==> src/rtl/calc_seq.sv <==
// Button calculator operation sequencer: debounces raw buttons, latches op-select bits,
// waits for the ALU to settle, then issues one accumulator write per debounced btnd press.
module calc_seq #(
   parameter int DEBOUNCE_CYCLES = 4,
   parameter int SETTLE_CYCLES   = 2
) (
   input  logic       clk,
   input  logic       btnu,
   input  logic       btnc_raw,
   input  logic       btnl_raw,
   input  logic       btnr_raw,
   input  logic       btnd_raw,
   input  logic       alu_zero,
   output logic       op_c,
   output logic       op_l,
   output logic       op_r,
   output logic       acc_we,
   output logic       busy,
   output logic       zero_flag,
   output logic [7:0] op_count
);

   localparam int CW = $clog2(DEBOUNCE_CYCLES) + 1;
   localparam int SW = $clog2(SETTLE_CYCLES) + 1;
   localparam logic [CW-1:0] CNT_LAST = CW'(DEBOUNCE_CYCLES - 1);
   localparam logic [SW-1:0] SET_LAST = SW'(SETTLE_CYCLES - 1);

   typedef enum logic [2:0] {IDLE, LATCH, SETTLE, COMMIT, HOLD} state_t;

   // Button index: 0=btnc, 1=btnl, 2=btnr, 3=btnd
   logic [3:0]         raw;
   logic [3:0]         meta_q, s_q, db_q, db_d;
   logic [3:0][CW-1:0] cnt_q, cnt_d;
   logic               btnd_dly_q;
   logic               rise;

   state_t             state_q, state_d;
   logic [SW-1:0]      settle_q, settle_d;
   logic [2:0]         op_q, op_d;
   logic               zf_q, zf_d;
   logic [7:0]         count_q, count_d;

   assign raw  = {btnd_raw, btnr_raw, btnl_raw, btnc_raw};
   assign rise = db_q[3] & ~btnd_dly_q;

   always_comb begin
      db_d  = db_q;
      cnt_d = cnt_q;
      for (int i = 0; i < 4; i++) begin
         if (s_q[i] != db_q[i]) begin
            if (cnt_q[i] == CNT_LAST) begin
               db_d[i]  = s_q[i];
               cnt_d[i] = '0;
            end else begin
               cnt_d[i] = cnt_q[i] + CW'(1);
            end
         end else begin
            cnt_d[i] = '0;
         end
      end
   end

   always_ff @(posedge clk or posedge btnu) begin
      if (btnu) begin
         meta_q     <= '0;
         s_q        <= '0;
         db_q       <= '0;
         cnt_q      <= '0;
         btnd_dly_q <= 1'b0;
      end else begin
         meta_q     <= raw;
         s_q        <= meta_q;
         db_q       <= db_d;
         cnt_q      <= cnt_d;
         btnd_dly_q <= db_q[3];
      end
   end

   always_comb begin
      state_d  = state_q;
      settle_d = settle_q;
      op_d     = op_q;
      zf_d     = zf_q;
      count_d  = count_q;
      acc_we   = 1'b0;
      busy     = 1'b1;
      case (state_q)
         IDLE: begin
            busy = 1'b0;
            if (rise) state_d = LATCH;
         end
         LATCH: begin
            op_d     = db_q[2:0];
            settle_d = '0;
            state_d  = SETTLE;
         end
         SETTLE: begin
            if (settle_q == SET_LAST) state_d = COMMIT;
            else                      settle_d = settle_q + SW'(1);
         end
         COMMIT: begin
            acc_we  = 1'b1;
            zf_d    = alu_zero;
            count_d = count_q + 8'd1;
            state_d = HOLD;
         end
         HOLD: begin
            // Wait for release so a held button never auto-repeats
            if (!db_q[3]) state_d = IDLE;
         end
         default: begin
            busy    = 1'b0;
            state_d = IDLE;
         end
      endcase
   end

   always_ff @(posedge clk or posedge btnu) begin
      if (btnu) begin
         state_q  <= IDLE;
         settle_q <= '0;
         op_q     <= '0;
         zf_q     <= 1'b0;
         count_q  <= '0;
      end else begin
         state_q  <= state_d;
         settle_q <= settle_d;
         op_q     <= op_d;
         zf_q     <= zf_d;
         count_q  <= count_d;
      end
   end

   assign op_c      = op_q[0];
   assign op_l      = op_q[1];
   assign op_r      = op_q[2];
   assign zero_flag = zf_q;
   assign op_count  = count_q;

endmodule

==> config.mk <==
export PLATFORM = asap7
export DESIGN_NAME = calc_seq
export DESIGN_NICKNAME = d
export VERILOG_FILES = /design/src/rtl/calc_seq.sv
export SDC_FILE = /design/constraint.sdc
export NUM_CORES = 1
export LEC_CHECK = 0
export BUFFER_PORTS_ARGS = -buffer_cell BUFx2_ASAP7_75t_R
export CAP_MARGIN = 20
export CORE_MARGIN = 1.5
export CORE_UTILIZATION = 31
export CORNER = BC
export CTS_CLUSTER_DIAMETER = 8
export DETAILED_ROUTE_END_ITERATION = 6
export PLACE_DENSITY = 0.52
export SETUP_SLACK_MARGIN = 10.0
export SLEW_MARGIN = 20
export SYNTH_ARGS = -nofsm -noshare
export SYNTH_HDL_FRONTEND = slang
export SYNTH_SLANG_ARGS = --single-unit
==> constraint.sdc <==
# times in ps, capacitances in fF
create_clock -name clk -period 255 [get_ports clk]
set_input_delay 38.25 -clock clk [delete_from_list [all_inputs] [get_ports clk]]
set_output_delay 38.25 -clock clk [all_outputs]
set_load 1 [all_outputs]
==> flow_summary.json <==
{
  "status": "complete, no violations",
  "remaining_drc_errors": 0,
  "rr_startpoint": "state_q[2]",
  "portBuffers": 20,
  "dp_hpwl_um": 263,
  "yosysWarnings": 1,
  "antenna_cells": 0,
  "synth_top_flop_cell": "DFFASRHQNx1",
  "yosysTopAreaCellShare": 0.618,
  "crit_start": "state_q[2]",
  "pre_cts_slack_ps": 76.9,
  "fmax_ghz": 4.42,
  "grt_use_total": 0.0324,
  "drv_slew": 0,
  "reg2reg_depth": 4,
  "yosysMostFrequentCell": "DFFASRHQNx1",
  "wl_um": 359,
  "synthAdderAreaFrac": 0,
  "synth_simple_gate_area_frac": 0.135,
  "synth-xor-area-share": 0.0946,
  "worstSetupPathType": "flop to primary output",
  "top_layer": "M5",
  "syn_avg_cell_area_um2": 0.171,
  "ys_top_cells_by_count": "DFFASRHQNx1, INVx1, AND2x2, OR3x1",
  "period_minus_slack_ps": 226,
  "num_vias": 1462,
  "grt_max_degree": 43,
  "tightestPinTransition_ps": 97.1,
  "syn_inst": 151,
  "ys_ff_latch": 42,
  "crit_required_ps": 217,
  "max-vdd-ir-drop_mv": 3.85,
  "multi_input_area_um2": 8.25,
  "cp_max_fo": 8,
  "synth_area_leaders": "DFFASRHQNx1, INVx1, XOR2x2",
  "rsz0062_at_grt": "no",
  "cp-end-kind": "primary output",
  "m2_length_um": 149,
  "reg2reg_setup_slack_ps": 75,
  "cap_violations": 0,
  "area_growth_pct": 23.3,
  "area.sequential_um2": 15.9,
  "cts_tree": "done",
  "core_area_um2": 80.8,
  "power.density_nw_per_um2": 25800,
  "routed_via_density": 5.06,
  "initial_core_util": 0.319,
  "wl_m4_um": 21,
  "ios": 21,
  "ys_types": 22,
  "grt_pass1_wl_um": 631,
  "crit_end": "acc_we",
  "worst_r2r_endpoint": "op_count[7]",
  "post_drt_wl_per_cell_um": 1.24,
  "htree_levels": 2,
  "finalSetupViolations": 0,
  "grt_pass1_vias": 1454,
  "grt_overflow_total": 0,
  "die_x_um": 12.1,
  "clk_pin_slew_ps": 29,
  "final_layout_size_suffix_gt1_frac": 0.314,
  "fin_ws_ps": 28.6,
  "stdcell_area_um2": 31.7,
  "start_kind": "flop",
  "antenna_left": 0,
  "post_cts_resized": 0,
  "root_buffer": "BUFx2",
  "netlist_area_um2": 25.7,
  "cts.hold.buffers_added": 4,
  "first_pass_iters": 2,
  "drt_iter0_markers": 53,
  "hold_ws_ps": 6.09,
  "die_area_um2": 147,
  "place_area_um2": 30.9,
  "cp_data_arrival_time_ps": 188,
  "synth_compound_area_frac": 0.0906,
  "synthArstFlopShare": 1.00,
  "yosysSeqAreaShare": 0.618,
  "placementRows": 33,
  "clk_latency_ps": 40,
  "post-route-period-util": 0.888,
  "globalplace.congestion": 0.521,
  "nFillCells": 417,
  "skew_ps": 3.59,
  "clkSinkCount": 42,
  "nNetsFinal": 229,
  "power.leakage_nw": 13.5,
  "tns_ps": 0,
  "die_h_um": 12.1,
  "hp-class": "input pin to flop",
  "slew-limit-headroom": 0.696,
  "synth_area_leader_cell": "DFFASRHQNx1",
  "hold_viol_final": 0,
  "cts_buffers": 5,
  "m3_length_um": 177,
  "clock_path_buffers": 2,
  "cts_setup_buffers": 0,
  "synth_comb_area_leader": "simple AND/OR/NAND/NOR gates"
}
==> state kept, by name (all words and copies together) (netlist names) <==
name	flops
cnt_q	12
op_count	8
db_q	4
meta_q	4
s_q	4
op_q	3
state_q	3
settle_q	2
btnd_dly_q	1
zero_flag	1
==> per-layer routing <==
metal,vias to the layer above,global-route usage
M4,15,0.0145
M6,0,0
M7,-,0
M1,564,-
M5,0,0.0119
M3,48,0.0636
M2,835,0.0684
==> critical path: stages, from the launching register on <==
cell         delay (ps)
DFFASRHQNx1          67
INVx2                14
OR3x1                36
INVx1                14
BUFx2                16
==> layout make-up <==
cell class	instances	area share
inverters	31	0.0432
clock buffers	6	0.0138
well taps	66	0.0606
repair buffers	25	0.0579
multi-input cells	75	0.260
tie cells	42	0.0579
clock inverters	2	0.00505
flip-flops and latches	42	0.502
==> stage by stage <==
step | std cells | util | power (mW)
final | 289 | 0.393 | 0.820
after detailed placement | 277 | 0.382 | 0.710
after CTS | 289 | 0.393 | 0.830
after global routing | 289 | 0.393 | 0.856
after global placement | 277 | 0.382 | 0.708
after floorplan | 192 | - | 0.651
==> layout by cell type (no fill, tap or decap), types with 2 or more instances in the layout <==
| cell | instances |
|---|---|
| OR3x1 | 10 |
| AND2x2 | 13 |
| XNOR2x1 | 2 |
| AND3x1 | 5 |
| OA21x2 | 4 |
| DFFASRHQNx1 | 42 |
| TIEHIx1 | 42 |
| XOR2x2 | 8 |
| AO21x1 | 2 |
| NOR2x1 | 4 |
| INVx1 | 30 |
| AOI21x1 | 8 |
| NAND2x1 | 2 |
| OR4x1 | 3 |
| OAI21x1 | 2 |
| BUFx2 | 30 |
| XNOR2x2 | 5 |
| OA211x2 | 5 |
==> report_power, final <==
group	switching, mW	total, mW	internal [mW]	leakage, nW
Sequential	0.0819	0.395	0.313	4.74
Combinational	0.120	0.306	0.186	8.35
Clock	0.0833	0.120	0.0366	0.375
==> kinds of logic (layout without fill, tap and decap cells) <==
group / after synthesis / in the layout
AOI/OAI and AO/OA: 21 / 21
and+or+nand+nor: 39 / 39
other: 1 / 42
DFF: 42 / 42
buffers and inverters: 33 / 64
xor gates and xnor gates: 15 / 15
==> worst min path at each step <==
stage | to | start | depth (start not counted) | slack (ps)
6_report | meta_q[2] | btnr_raw | 2 | 6
5_1_grt | meta_q[0] | btnc_raw | 2 | 2
4_1_cts | meta_q[3] | btnd_raw | 2 | 4
3_5_place_dp | s_q[2] | meta_q[2] | 1 | 31
3_3_place_gp | s_q[0] | meta_q[0] | 1 | 31
2_1_floorplan | meta_q[0] | btnc_raw | 0 | 28
(Power assumes the default switching activity.)
